===== config.mk =====
export PLATFORM = asap7
export DESIGN_NAME = fifo_rd_packer
export DESIGN_NICKNAME = d
export VERILOG_FILES = /design/src/rtl/fifo_rd_packer_pkg.sv /design/src/rtl/fifo_rd_packer.sv
export SDC_FILE = /design/constraint.sdc
export NUM_CORES = 1
export LEC_CHECK = 0
export BUFFER_PORTS_ARGS = -buffer_cell BUFx3_ASAP7_75t_R
export CAP_MARGIN = 20
export CORE_MARGIN = 3
export CORE_UTILIZATION = 54
export CORNER = BC
export DETAILED_ROUTE_END_ITERATION = 16
export PLACE_DENSITY_LB_ADDON = 0.08
export SLEW_MARGIN = 20
export SYNTH_ARGS = -nofsm -noshare
export SYNTH_HDL_FRONTEND = slang
export SYNTH_SLANG_ARGS = --single-unit

===== constraint.sdc =====
# times in ps, capacitances in fF
create_clock -name clk -period 490 [get_ports clk]
set_input_delay 122.5 -clock clk [delete_from_list [all_inputs] [get_ports clk]]
set_output_delay 122.5 -clock clk [all_outputs]
set_load 1 [all_outputs]

===== src/rtl/fifo_rd_packer_pkg.sv =====
// Shared definitions for the FIFO read-side packer: FSM encodings and state type.
package fifo_rd_packer_pkg;

  // Legacy-compatible state encodings shared with the other FIFO stages.
  typedef logic state_t;

  localparam state_t ST_FILL = 1'b0;
  localparam state_t ST_HOLD = 1'b1;

endpackage


===== src/rtl/fifo_rd_packer.sv =====
// Read-side consumer of a narrow sync FIFO: pops LANES entries, packs them into one wide
// word and presents it on a valid/ready stream. flush closes a partial word as last.
module fifo_rd_packer
  import fifo_rd_packer_pkg::*;
#(
  parameter int unsigned IN_WIDTH  = 8,
  parameter int unsigned LANES     = 4,
  parameter int unsigned CNT_WIDTH = 3,
  localparam int unsigned OUT_WIDTH = IN_WIDTH * LANES
) (
  input  logic                 clk,
  input  logic                 rst_n,
  input  logic                 fifo_empty,
  input  logic [IN_WIDTH-1:0]  fifo_rd_data,
  output logic                 fifo_rd_en,
  input  logic                 flush,
  output logic                 out_valid,
  input  logic                 out_ready,
  output logic [OUT_WIDTH-1:0] out_data,
  output logic [LANES-1:0]     out_keep,
  output logic                 out_last,
  output logic                 busy
);

  localparam int unsigned CntExtW = CNT_WIDTH + 1;

  state_t                            state_q, state_d;
  logic [CNT_WIDTH-1:0]              lane_cnt_q, lane_cnt_d;
  logic                              inflight_q;
  logic                              flush_pend_q, flush_pend_d;
  logic [LANES-1:0][IN_WIDTH-1:0]    lane_q, lane_d;
  logic                              out_valid_q, out_valid_d;
  logic [LANES-1:0]                  out_keep_q, out_keep_d;
  logic                              out_last_q, out_last_d;
  logic [LANES-1:0]                  keep_part;
  logic [CNT_WIDTH:0]                pend_cnt;

  // Pop request: only while filling and with room for captured plus in-flight entries.
  always_comb begin
    pend_cnt   = {1'b0, lane_cnt_q} + CntExtW'(inflight_q);
    fifo_rd_en = (state_q == ST_FILL) & ~fifo_empty & ~flush_pend_q &
                 (pend_cnt < CntExtW'(LANES));
  end

  // Keep mask for a flushed partial word: one bit per captured lane.
  always_comb begin
    keep_part = '0;
    for (int unsigned i = 0; i < LANES; i++) begin
      keep_part[i] = (CNT_WIDTH'(i) < lane_cnt_q);
    end
  end

  // Next-state: capture into lanes, close words on fill or flush, release on handshake.
  always_comb begin
    state_d      = state_q;
    lane_cnt_d   = lane_cnt_q;
    lane_d       = lane_q;
    flush_pend_d = flush_pend_q | flush;
    out_valid_d  = out_valid_q;
    out_keep_d   = out_keep_q;
    out_last_d   = out_last_q;
    case (state_q)
      ST_FILL: begin
        if (inflight_q) begin
          for (int unsigned i = 0; i < LANES; i++) begin
            if (lane_cnt_q == CNT_WIDTH'(i)) lane_d[i] = fifo_rd_data;
          end
          lane_cnt_d = lane_cnt_q + CNT_WIDTH'(1);
          if (lane_cnt_q == CNT_WIDTH'(LANES - 1)) begin
            state_d     = ST_HOLD;
            out_valid_d = 1'b1;
            out_keep_d  = '1;
            out_last_d  = flush_pend_q | flush;
            // The pending flush is consumed by this word; a flush arriving during HOLD
            // then re-arms cleanly for the next accumulation.
            if (flush_pend_q | flush) flush_pend_d = 1'b0;
          end
        end else if (flush_pend_q) begin
          if (lane_cnt_q != '0) begin
            state_d     = ST_HOLD;
            out_valid_d = 1'b1;
            out_keep_d  = keep_part;
            out_last_d  = 1'b1;
          end
          flush_pend_d = flush;
        end
      end
      ST_HOLD: begin
        if (out_ready) begin
          state_d     = ST_FILL;
          out_valid_d = 1'b0;
          out_keep_d  = '0;
          out_last_d  = 1'b0;
          lane_cnt_d  = '0;
          // Cleared lanes make unfilled lanes of a later partial word read as zero.
          lane_d      = '0;
        end
      end
      default: state_d = ST_FILL;
    endcase
  end

  // State registers; reset drops any partially packed word.
  always_ff @(posedge clk or negedge rst_n) begin
    if (!rst_n) begin
      state_q      <= ST_FILL;
      lane_cnt_q   <= '0;
      inflight_q   <= 1'b0;
      flush_pend_q <= 1'b0;
      lane_q       <= '0;
      out_valid_q  <= 1'b0;
      out_keep_q   <= '0;
      out_last_q   <= 1'b0;
    end else begin
      state_q      <= state_d;
      lane_cnt_q   <= lane_cnt_d;
      inflight_q   <= fifo_rd_en;
      flush_pend_q <= flush_pend_d;
      lane_q       <= lane_d;
      out_valid_q  <= out_valid_d;
      out_keep_q   <= out_keep_d;
      out_last_q   <= out_last_d;
    end
  end

  // Output drive; data is masked to zero whenever no word is presented.
  always_comb begin
    out_valid = out_valid_q;
    out_data  = out_valid_q ? lane_q : '0;
    out_keep  = out_keep_q;
    out_last  = out_last_q;
    busy      = (lane_cnt_q != '0) | inflight_q | out_valid_q | flush_pend_q;
  end

endmodule


==> run_summary.xml, run 1 <==
<?xml version="1.0" encoding="UTF-8"?>
<metrics>
  <group name="cts">
    <metric name="cts_sinks" unit="">44</metric>
    <metric name="worst_skew_pair.late_latency" unit="ps">40</metric>
    <metric name="cts-buffers-inserted" unit="">5</metric>
    <metric name="tritoncts" unit="">done</metric>
    <metric name="cts.repair_timing.setup_buffer_count" unit="">0</metric>
    <metric name="clockRootBuffer" unit="">BUFx2_ASAP7_75t_R</metric>
    <metric name="cts_resized" unit="">0</metric>
    <metric name="cts.htree.levels" unit="">2</metric>
    <metric name="cts.reportedPaths.clkPinSlew" unit="ps">30</metric>
    <metric name="clock_path_buffers" unit="">2</metric>
    <metric name="cts_hold_repair.buffers" unit="">0</metric>
  </group>
  <group name="sta">
    <metric name="final.period_utilization" unit="%">69.64</metric>
    <metric name="slew_viol_final" unit="">0</metric>
    <metric name="fin_tns_setup" unit="ps">0</metric>
    <metric name="worst_slew_pin_slew" unit="ps">121.7</metric>
    <metric name="finalClockSkew" unit="ps">3.911</metric>
    <metric name="rsz0062_at_grt" unit="">no</metric>
    <metric name="timing.final.setup_violations" unit="">0</metric>
    <metric name="timing_hold_violations_final" unit="">0</metric>
    <metric name="fin_crit" unit="ps">341.2</metric>
    <metric name="top_achievable_clock_speed" unit="MHz">2931</metric>
    <metric name="timing.slew.headroom" unit="%">61.97</metric>
  </group>
  <group name="critical_path">
    <metric name="worst_r2r_setup_slack" unit="ps">272</metric>
    <metric name="timing.reg2reg.worst_path_depth" unit="">5</metric>
    <metric name="critical-path-top-cell-by-count" unit="">BUFx3_ASAP7_75t_R</metric>
    <metric name="timing.critical_path.from_type" unit="">flip-flop</metric>
    <metric name="worstPathCellList" unit="">BUFx3 &gt; NOR2x1 &gt; BUFx3</metric>
    <metric name="critical_path_peak_fanout" unit="">25</metric>
    <metric name="critPathSlowestCell" unit="">DFFASRHQNx1_ASAP7_75t_R</metric>
    <metric name="worst_ep_required_time" unit="ps">368</metric>
    <metric name="worstReg2RegStart" unit="">state_q$_DFF_PN0_</metric>
    <metric name="arrival" unit="ps">219</metric>
    <metric name="critical_path_s_largest_stage_delay" unit="ps">82</metric>
    <metric name="crit_type" unit="">reg2out</metric>
    <metric name="worst_setup_path_end_kind" unit="">output pin</metric>
    <metric name="reg_to_reg_endpoint" unit="">lane_q[6]$_DFFE_PN0P_</metric>
  </group>
  <group name="global_routing">
    <metric name="globalRoute.totalOverflow" unit="">0</metric>
    <metric name="gr-usage-all-layers" unit="%">4.662</metric>
    <metric name="first_pass_grt_wire_length" unit="um">1180</metric>
    <metric name="pin_count_of_the_biggest_net_entering_global_routing" unit="">45</metric>
    <metric name="number_of_global_route_vias_before_repair" unit="">2186</metric>
  </group>
  <group name="drt">
    <metric name="avgRoutedWirePerCell" unit="um">2.013</metric>
    <metric name="drc" unit="">0</metric>
    <metric name="post_drt_via_cell_ratio" unit="">6.351</metric>
    <metric name="drt_first_pass_iters" unit="">4</metric>
    <metric name="route.antenna.remaining_nets" unit="">0</metric>
    <metric name="vias" unit="">2407</metric>
    <metric name="drt_wl_total" unit="um">763</metric>
    <metric name="detailedRoute.firstIterationViolations" unit="">63</metric>
  </group>
  <group name="job">
    <metric name="drv.max_cap_violation_count" unit="">0</metric>
  </group>
  <group name="yosys">
    <metric name="synth_cells" unit="">233</metric>
    <metric name="yosys_most_used_dff" unit="">DFFASRHQNx1_ASAP7_75t_R</metric>
    <metric name="yosysSeqAreaShare" unit="%">48.13</metric>
    <metric name="syn-cell-area" unit="sq um">34.66</metric>
    <metric name="synth_seq_cells" unit="">44</metric>
    <metric name="asyncSetResetFlopFracSynth" unit="%">100.0</metric>
    <metric name="syn_area_per_cell" unit="sq um">0.1487</metric>
    <metric name="ys_warn_count" unit="">1</metric>
    <metric name="yosys.cell_types.count" unit="">33</metric>
  </group>
  <group name="layout">
    <metric name="fraction_of_final_layout_cells_sized_beyond_drive_strength_1" unit="%">27.24</metric>
    <metric name="area_growth_syn_to_layout" unit="%">20.87</metric>
    <metric name="fillers" unit="">350</metric>
    <metric name="nets" unit="">335</metric>
    <metric name="insertedDiodeCount" unit="">0</metric>
    <metric name="layout.cells.non_filler" unit="">379</metric>
    <metric name="final_common_cell" unit="">BUFx3_ASAP7_75t_R</metric>
    <metric name="layout.cells.most_common_list" unit="">54 x BUFx3_ASAP7_75t_R, 44 x DFFASRHQNx1_ASAP7_75t_R, 44 x TIEHIx1_ASAP7_75t_R, 40 x NOR2x1_ASAP7_75t_R, 34 x INVx1_ASAP7_75t_R</metric>
  </group>
  <group name="die">
    <metric name="die-height" unit="um">14.01</metric>
    <metric name="design.core.area" unit="sq um">60.01</metric>
    <metric name="initial_utilization" unit="%">57.75</metric>
    <metric name="design.portCount" unit="">53</metric>
    <metric name="die-area" unit="sq um">196.3</metric>
    <metric name="fp-row-count" unit="">28</metric>
    <metric name="fp.dieW" unit="um">14.01</metric>
  </group>
  <group name="min_path">
    <metric name="holdPathStages" unit="">1</metric>
    <metric name="holdCritStartpoint" unit="">out_keep[0]$_DFFE_PN0P_</metric>
    <metric name="worstHoldEndpoint" unit="">out_keep[0]$_DFFE_PN0P_</metric>
    <metric name="timing.hold.worst.class" unit="">reg2reg</metric>
  </group>
  <group name="pwr">
    <metric name="static-leakage-power" unit="nW">18.50</metric>
    <metric name="ir_drop" unit="V">0.002814</metric>
    <metric name="power.density_cell_area" unit="mW/mm^2">12170</metric>
  </group>
  <group name="placed_design">
    <metric name="routabilityCongestion" unit="">0.5357</metric>
    <metric name="detailedPlacementHpwl" unit="um">587</metric>
    <metric name="placed_cells" unit="">371</metric>
    <metric name="number_of_i_o_port_buffers" unit="">52</metric>
  </group>
  <group name="run_status">
    <metric name="run_status" unit="">finished, final reports clean</metric>
  </group>
</metrics>
==> power by group <==
| group | internal (mW) | switching, mW | leakage (nW) | total [mW] |
|---|---|---|---|---|
| logic | 0.115 | 0.126 | 13.4 | 0.241 |
| clock network | 0.0314 | 0.0435 | 0.538 | 0.0749 |
| registers | 0.151 | 0.0430 | 4.60 | 0.194 |
==> worst max-delay path, delay by kind of cell (launching register included) <==
kind	cells	cell delay, ps
buffers and inverters	2	65
DFF	1	82
and+or+nand+nor	1	19
==> cell type report <==
| class | instances | area [sq um] | share of cell area (%) |
|---|---|---|---|
| tie | 44 | 1.925 | 4.595 |
| multi-input combinational | 135 | 14.41 | 34.39 |
| inverter | 38 | 1.779 | 4.246 |
| clock buffer | 7 | 0.6707 | 1.601 |
| tap | 56 | 1.633 | 3.898 |
| timing repair buffer | 54 | 4.724 | 11.28 |
| clock inverter | 1 | 0.07290 | 0.1740 |
| sequential | 44 | 16.68 | 39.82 |
==> state kept, by name (all words and copies together), names as in the netlist <==
name and flops:
out_valid 1, state_q 1, inflight_q 1, flush_pend_q 1
out_keep 4, out_last 1, lane_q 32, lane_cnt_q 3
==> metal layers <==
metal | up-vias | routed length, um | global-route usage (%) | part of all wire [%]
M7 | - | 0 | 0 | 0
M6 | 0 | 0 | 0 | 0
M5 | 0 | 39 | 1.758 | 5.1
M4 | 35 | 112 | 2.918 | 15
M3 | 148 | 327 | 7.912 | 43
M2 | 1308 | 283 | 10.42 | 37
M1 | 916 | - | - | -
==> through the flow <==
step / setup slack [ps] / util (%) / hold slack (ps) / total power, mW / instance area [sq um]
floorplan: 211.4 / - / 38.23 / 0.3899 / 36.54
global route: 141.7 / 69.80 / 41.17 / 0.5310 / 41.89
detailed placement: 184.8 / 68.56 / 40.36 / 0.4411 / 41.14
global placement: 185.2 / 68.56 / 39.54 / 0.4380 / 41.14
finish: 148.8 / 69.80 / 39.63 / 0.5099 / 41.89
CTS: 151.8 / 69.80 / 40.21 / 0.5135 / 41.89
==> worst max path at each step <==
stage,start,to,cells past startpoint
after floorplan,fifo_empty,fifo_rd_en,2
after global placement,fifo_empty,fifo_rd_en,4
after detailed placement,fifo_empty,fifo_rd_en,4
after CTS,out_valid$_DFFE_PN0P_,out_data[0],3
after global routing,out_valid$_DFFE_PN0P_,out_data[0],3
final,out_valid$_DFFE_PN0P_,out_data[0],3
==> cell families after synthesis <==
group / share of synthesized area, %
AND/OR/NAND/NOR: 18.68
AO/OA/AOI/OAI: 22.89
buffers and inverters: 10.18
flip-flops: 48.13
other: 0.1262
==> cell usage after synthesis (2+ instances only) <==
cell / number / area, sq um
NOR2x1_ASAP7_75t_R: 40 / 3.499
OAI21x1_ASAP7_75t_R: 8 / 0.9331
BUFx2_ASAP7_75t_R: 6 / 0.4374
INVx2_ASAP7_75t_R: 3 / 0.1750
AND5x1_ASAP7_75t_R: 2 / 0.2333
DFFASRHQNx1_ASAP7_75t_R: 44 / 16.68
OA211x2_ASAP7_75t_R: 2 / 0.2333
OA21x2_ASAP7_75t_R: 8 / 0.8165
AO22x1_ASAP7_75t_R: 22 / 2.887
AND2x2_ASAP7_75t_R: 2 / 0.1750
BUFx6f_ASAP7_75t_R: 5 / 0.7290
AND3x1_ASAP7_75t_R: 6 / 0.5249
AOI21x1_ASAP7_75t_R: 3 / 0.3499
INVx1_ASAP7_75t_R: 34 / 1.487
NAND2x1_ASAP7_75t_R: 5 / 0.4374
OR3x1_ASAP7_75t_R: 3 / 0.2624
AO32x1_ASAP7_75t_R: 8 / 0.9331
AOI211x1_ASAP7_75t_R: 4 / 0.6998
AO21x1_ASAP7_75t_R: 8 / 0.6998
OR2x2_ASAP7_75t_R: 7 / 0.6124
No activity file was read; power rests on OpenSTA's default activity.
==> run 2: changes to the inputs <==
Settings changed: ABC_AREA from default to 1.
Clock period 490 ps to 340 ps, I/O delays scaled along.
==> run 2 against run 1 <==
Register-to-register slack got worse by 170 ps. Sequential power grew 50%. Die area grew 1.9%. Count of clock-buffer cells in the layout unchanged.
==> run_summary.xml, run 2 <==
<?xml version="1.0" encoding="UTF-8"?>
<metrics>
  <group name="run_status">
    <metric name="run_status" unit="">finished, final reports clean</metric>
  </group>
  <group name="yosys">
    <metric name="yosys_most_used_dff" unit="">DFFASRHQNx1_ASAP7_75t_R</metric>
    <metric name="netlist.area_leader.share" unit="%">46.60</metric>
    <metric name="syn-cell-area" unit="sq um">35.79</metric>
    <metric name="synthMostInstantiatedCell" unit="">NAND2x1_ASAP7_75t_R</metric>
    <metric name="yosys.cell_types.count" unit="">23</metric>
    <metric name="asyncSetResetFlopFracSynth" unit="%">100.0</metric>
    <metric name="synthAdderAreaFrac" unit="%">0</metric>
    <metric name="top_cells_by_area_synth" unit="">DFFASRHQNx1_ASAP7_75t_R 47%, NAND2x1_ASAP7_75t_R 11%, OAI21x1_ASAP7_75t_R 10%</metric>
    <metric name="ys_warn_count" unit="">1</metric>
    <metric name="compound_cell_area_share_of_the_yosys_netlist" unit="%">17.72</metric>
    <metric name="yosys-top-cells-count" unit="">46 x NAND2x1_ASAP7_75t_R, 44 x DFFASRHQNx1_ASAP7_75t_R, 38 x NOR2x1_ASAP7_75t_R</metric>
    <metric name="cell_taking_the_most_area_after_synthesis" unit="">DFFASRHQNx1_ASAP7_75t_R</metric>
    <metric name="synthSimpleGateAreaFrac" unit="%">27.86</metric>
    <metric name="syn_area_per_cell" unit="sq um">0.1438</metric>
    <metric name="synth_cells" unit="">249</metric>
    <metric name="yosys.area_share.xor_xnor" unit="%">0</metric>
    <metric name="yosysSeqAreaShare" unit="%">46.60</metric>
    <metric name="synth_comb_area_leader" unit="">simple AND/OR/NAND/NOR gates</metric>
    <metric name="synth_seq_cells" unit="">44</metric>
  </group>
  <group name="pwr">
    <metric name="static-leakage-power" unit="nW">20.56</metric>
    <metric name="power.density_cell_area" unit="mW/mm^2">19610</metric>
    <metric name="ir_drop" unit="V">0.005076</metric>
  </group>
  <group name="drt">
    <metric name="drc" unit="">0</metric>
    <metric name="vias" unit="">2386</metric>
    <metric name="avgRoutedWirePerCell" unit="um">1.858</metric>
    <metric name="post_drt_via_cell_ratio" unit="">5.935</metric>
    <metric name="detailedRoute.firstIterationViolations" unit="">51</metric>
    <metric name="m3_wirelength" unit="um">365</metric>
    <metric name="drt_wl_total" unit="um">747</metric>
    <metric name="route.layer.m2.wl" unit="um">247</metric>
    <metric name="drt_first_pass_iters" unit="">4</metric>
    <metric name="m4RoutedLength" unit="um">77</metric>
    <metric name="route.antenna.remaining_nets" unit="">0</metric>
  </group>
  <group name="layout">
    <metric name="final_common_cell" unit="">BUFx3_ASAP7_75t_R</metric>
    <metric name="largest_register" unit="">lane_q</metric>
    <metric name="area_growth_syn_to_layout" unit="%">22.36</metric>
    <metric name="nets" unit="">356</metric>
    <metric name="insertedDiodeCount" unit="">0</metric>
    <metric name="fraction_of_final_layout_cells_sized_beyond_drive_strength_1" unit="%">23.55</metric>
    <metric name="layout.cells.most_common_list" unit="">55 x BUFx3_ASAP7_75t_R, 46 x NAND2x1_ASAP7_75t_R, 44 x DFFASRHQNx1_ASAP7_75t_R, 44 x TIEHIx1_ASAP7_75t_R, 38 x NOR2x1_ASAP7_75t_R</metric>
    <metric name="layout.cells.non_filler" unit="">402</metric>
    <metric name="largest_register_ff_count" unit="">32</metric>
  </group>
  <group name="critical_path">
    <metric name="crit_type" unit="">reg2out</metric>
    <metric name="reg_to_reg_endpoint" unit="">lane_q[19]$_DFFE_PN0P_</metric>
    <metric name="timing.reg2reg.worst_path_depth" unit="">4</metric>
    <metric name="critical_path_peak_fanout" unit="">5</metric>
    <metric name="worst_ep_required_time" unit="ps">255</metric>
    <metric name="worst_setup_path_end_kind" unit="">output pin</metric>
    <metric name="worst_r2r_setup_slack" unit="ps">106</metric>
    <metric name="worstReg2RegStart" unit="">state_q$_DFF_PN0_</metric>
    <metric name="timing.critical_path.from_type" unit="">flip-flop</metric>
    <metric name="arrival" unit="ps">192</metric>
  </group>
  <group name="cts">
    <metric name="cts_sinks" unit="">44</metric>
    <metric name="clockRootBuffer" unit="">BUFx2_ASAP7_75t_R</metric>
    <metric name="cts_hold_repair.buffers" unit="">0</metric>
    <metric name="cts.reportedPaths.clkPinSlew" unit="ps">29</metric>
    <metric name="cts_resized" unit="">0</metric>
    <metric name="cts.htree.levels" unit="">2</metric>
    <metric name="worst_skew_pair.late_latency" unit="ps">40</metric>
    <metric name="tritoncts" unit="">done</metric>
    <metric name="clock_path_buffers" unit="">2</metric>
    <metric name="cts-buffers-inserted" unit="">5</metric>
    <metric name="cts.repair_timing.setup_buffer_count" unit="">0</metric>
  </group>
  <group name="placed_design">
    <metric name="detailedPlacementHpwl" unit="um">615.7</metric>
    <metric name="number_of_i_o_port_buffers" unit="">52</metric>
    <metric name="placed_cells" unit="">394</metric>
    <metric name="routabilityCongestion" unit="">0.5541</metric>
  </group>
  <group name="die">
    <metric name="die-area" unit="sq um">200.0</metric>
    <metric name="fp-row-count" unit="">29</metric>
    <metric name="initial_utilization" unit="%">56.44</metric>
    <metric name="design.portCount" unit="">53</metric>
    <metric name="design.core.area" unit="sq um">63.42</metric>
    <metric name="die-height" unit="um">14.14</metric>
    <metric name="fp.dieW" unit="um">14.14</metric>
  </group>
  <group name="sta">
    <metric name="finalClockSkew" unit="ps">3.640</metric>
    <metric name="timing.final.setup_violations" unit="">0</metric>
    <metric name="fin_tns_setup" unit="ps">0</metric>
    <metric name="final.period_utilization" unit="%">81.32</metric>
    <metric name="fin_crit" unit="ps">276.5</metric>
    <metric name="timing_hold_violations_final" unit="">0</metric>
    <metric name="slew_viol_final" unit="">0</metric>
    <metric name="rsz0062_at_grt" unit="">no</metric>
    <metric name="timing.slew.headroom" unit="%">58.31</metric>
    <metric name="top_achievable_clock_speed" unit="MHz">3617</metric>
    <metric name="worst_slew_pin_slew" unit="ps">133.4</metric>
  </group>
  <group name="min_path">
    <metric name="timing.hold.worst.class" unit="">reg2reg</metric>
    <metric name="worstHoldEndpoint" unit="">lane_q[6]$_DFFE_PN0P_</metric>
    <metric name="holdPathStages" unit="">1</metric>
    <metric name="holdCritStartpoint" unit="">lane_q[6]$_DFFE_PN0P_</metric>
  </group>
  <group name="global_routing">
    <metric name="pin_count_of_the_biggest_net_entering_global_routing" unit="">45</metric>
    <metric name="gr-usage-all-layers" unit="%">4.550</metric>
    <metric name="number_of_global_route_vias_before_repair" unit="">2234</metric>
    <metric name="first_pass_grt_wire_length" unit="um">1166</metric>
    <metric name="globalRoute.totalOverflow" unit="">0</metric>
  </group>
  <group name="job">
    <metric name="drv.max_cap_violation_count" unit="">0</metric>
  </group>
</metrics>
-- run 2: cell types whose count changed in the layout (fill, tap and decap cells not counted), sizes merged, moves of 5 or more --
| cell | delta |
|---|---|
| OA21 | -5 |
| AO32 | -8 |
| AO22 | -22 |
| OR2 | -7 |
| OAI21 | +23 |
| NAND2 | +44 |
| OAI22 | +8 |
-- run 2: logic make-up (layout without fill, tap and decap cells) --
family,Yosys count,after routing
buffers and inverters,45,97
and+or+nand+nor,104,104
other,1,44
DFF,44,44
AOI/OAI and AO/OA,55,55
-- run 2: layout make-up --
class	count	area, sq um
fillers	372	19.62
flip-flops and latches	44	16.68
multi-input cells	159	16.32
repair buffers	55	4.811
tie cells	44	1.925
well taps	58	1.691
inverters	34	1.589
clock buffers	7	0.7144
clock inverters	1	0.07290
-- run 2: metrics by stage --
stage	total power [mW]	hold WS [ps]	setup slack [ps]	area, sq um	utilization (%)
after global placement	0.7534	37.57	98.43	43.01	67.82
after CTS	0.8663	37.99	63.99	43.80	69.06
after global routing	0.8946	38.79	56.75	43.80	69.06
final	0.8588	37.77	63.50	43.80	69.06
after detailed placement	0.7580	37.95	95.38	43.01	67.82
after floorplan	0.6589	36.71	133.4	37.67	-
-- run 2: routing by layer --
metal,track usage [%],up-vias,share of wire (%)
M5,2.007,2,7.6
M2,8.562,1298,33
M6,0,0,0
M3,9.201,124,49
M1,-,919,-
M4,2.474,43,10
M7,0,-,0
-- run 2: report_power, final --
group          total, mW  leakage, nW  switching, mW  internal [mW]
clock              0.112        0.571         0.0642         0.0481
combinational      0.456         15.3          0.286          0.170
sequential         0.291         4.65         0.0629          0.228
-- run 2: worst max-delay path by stage --
stage | slack [ps] | to | start
final | 63 | fifo_rd_en | inflight_q$_DFF_PN0_
after global routing | 57 | fifo_rd_en | lane_cnt_q[1]$_DFFE_PN0P_
after CTS | 64 | fifo_rd_en | inflight_q$_DFF_PN0_
after detailed placement | 95 | lane_q[19]$_DFFE_PN0P_ | out_ready
after global placement | 98 | lane_q[20]$_DFFE_PN0P_ | out_ready
after floorplan | 133 | fifo_rd_en | inflight_q$_DFF_PN0_
-- run 2: critical path: stages (launching register included) --
cell and delay [ps]:
DFFASRHQNx1_ASAP7_75t_R 64, INVx2_ASAP7_75t_R 17, NAND2x1_ASAP7_75t_R 20, AND5x1_ASAP7_75t_R 33, BUFx3_ASAP7_75t_R 16
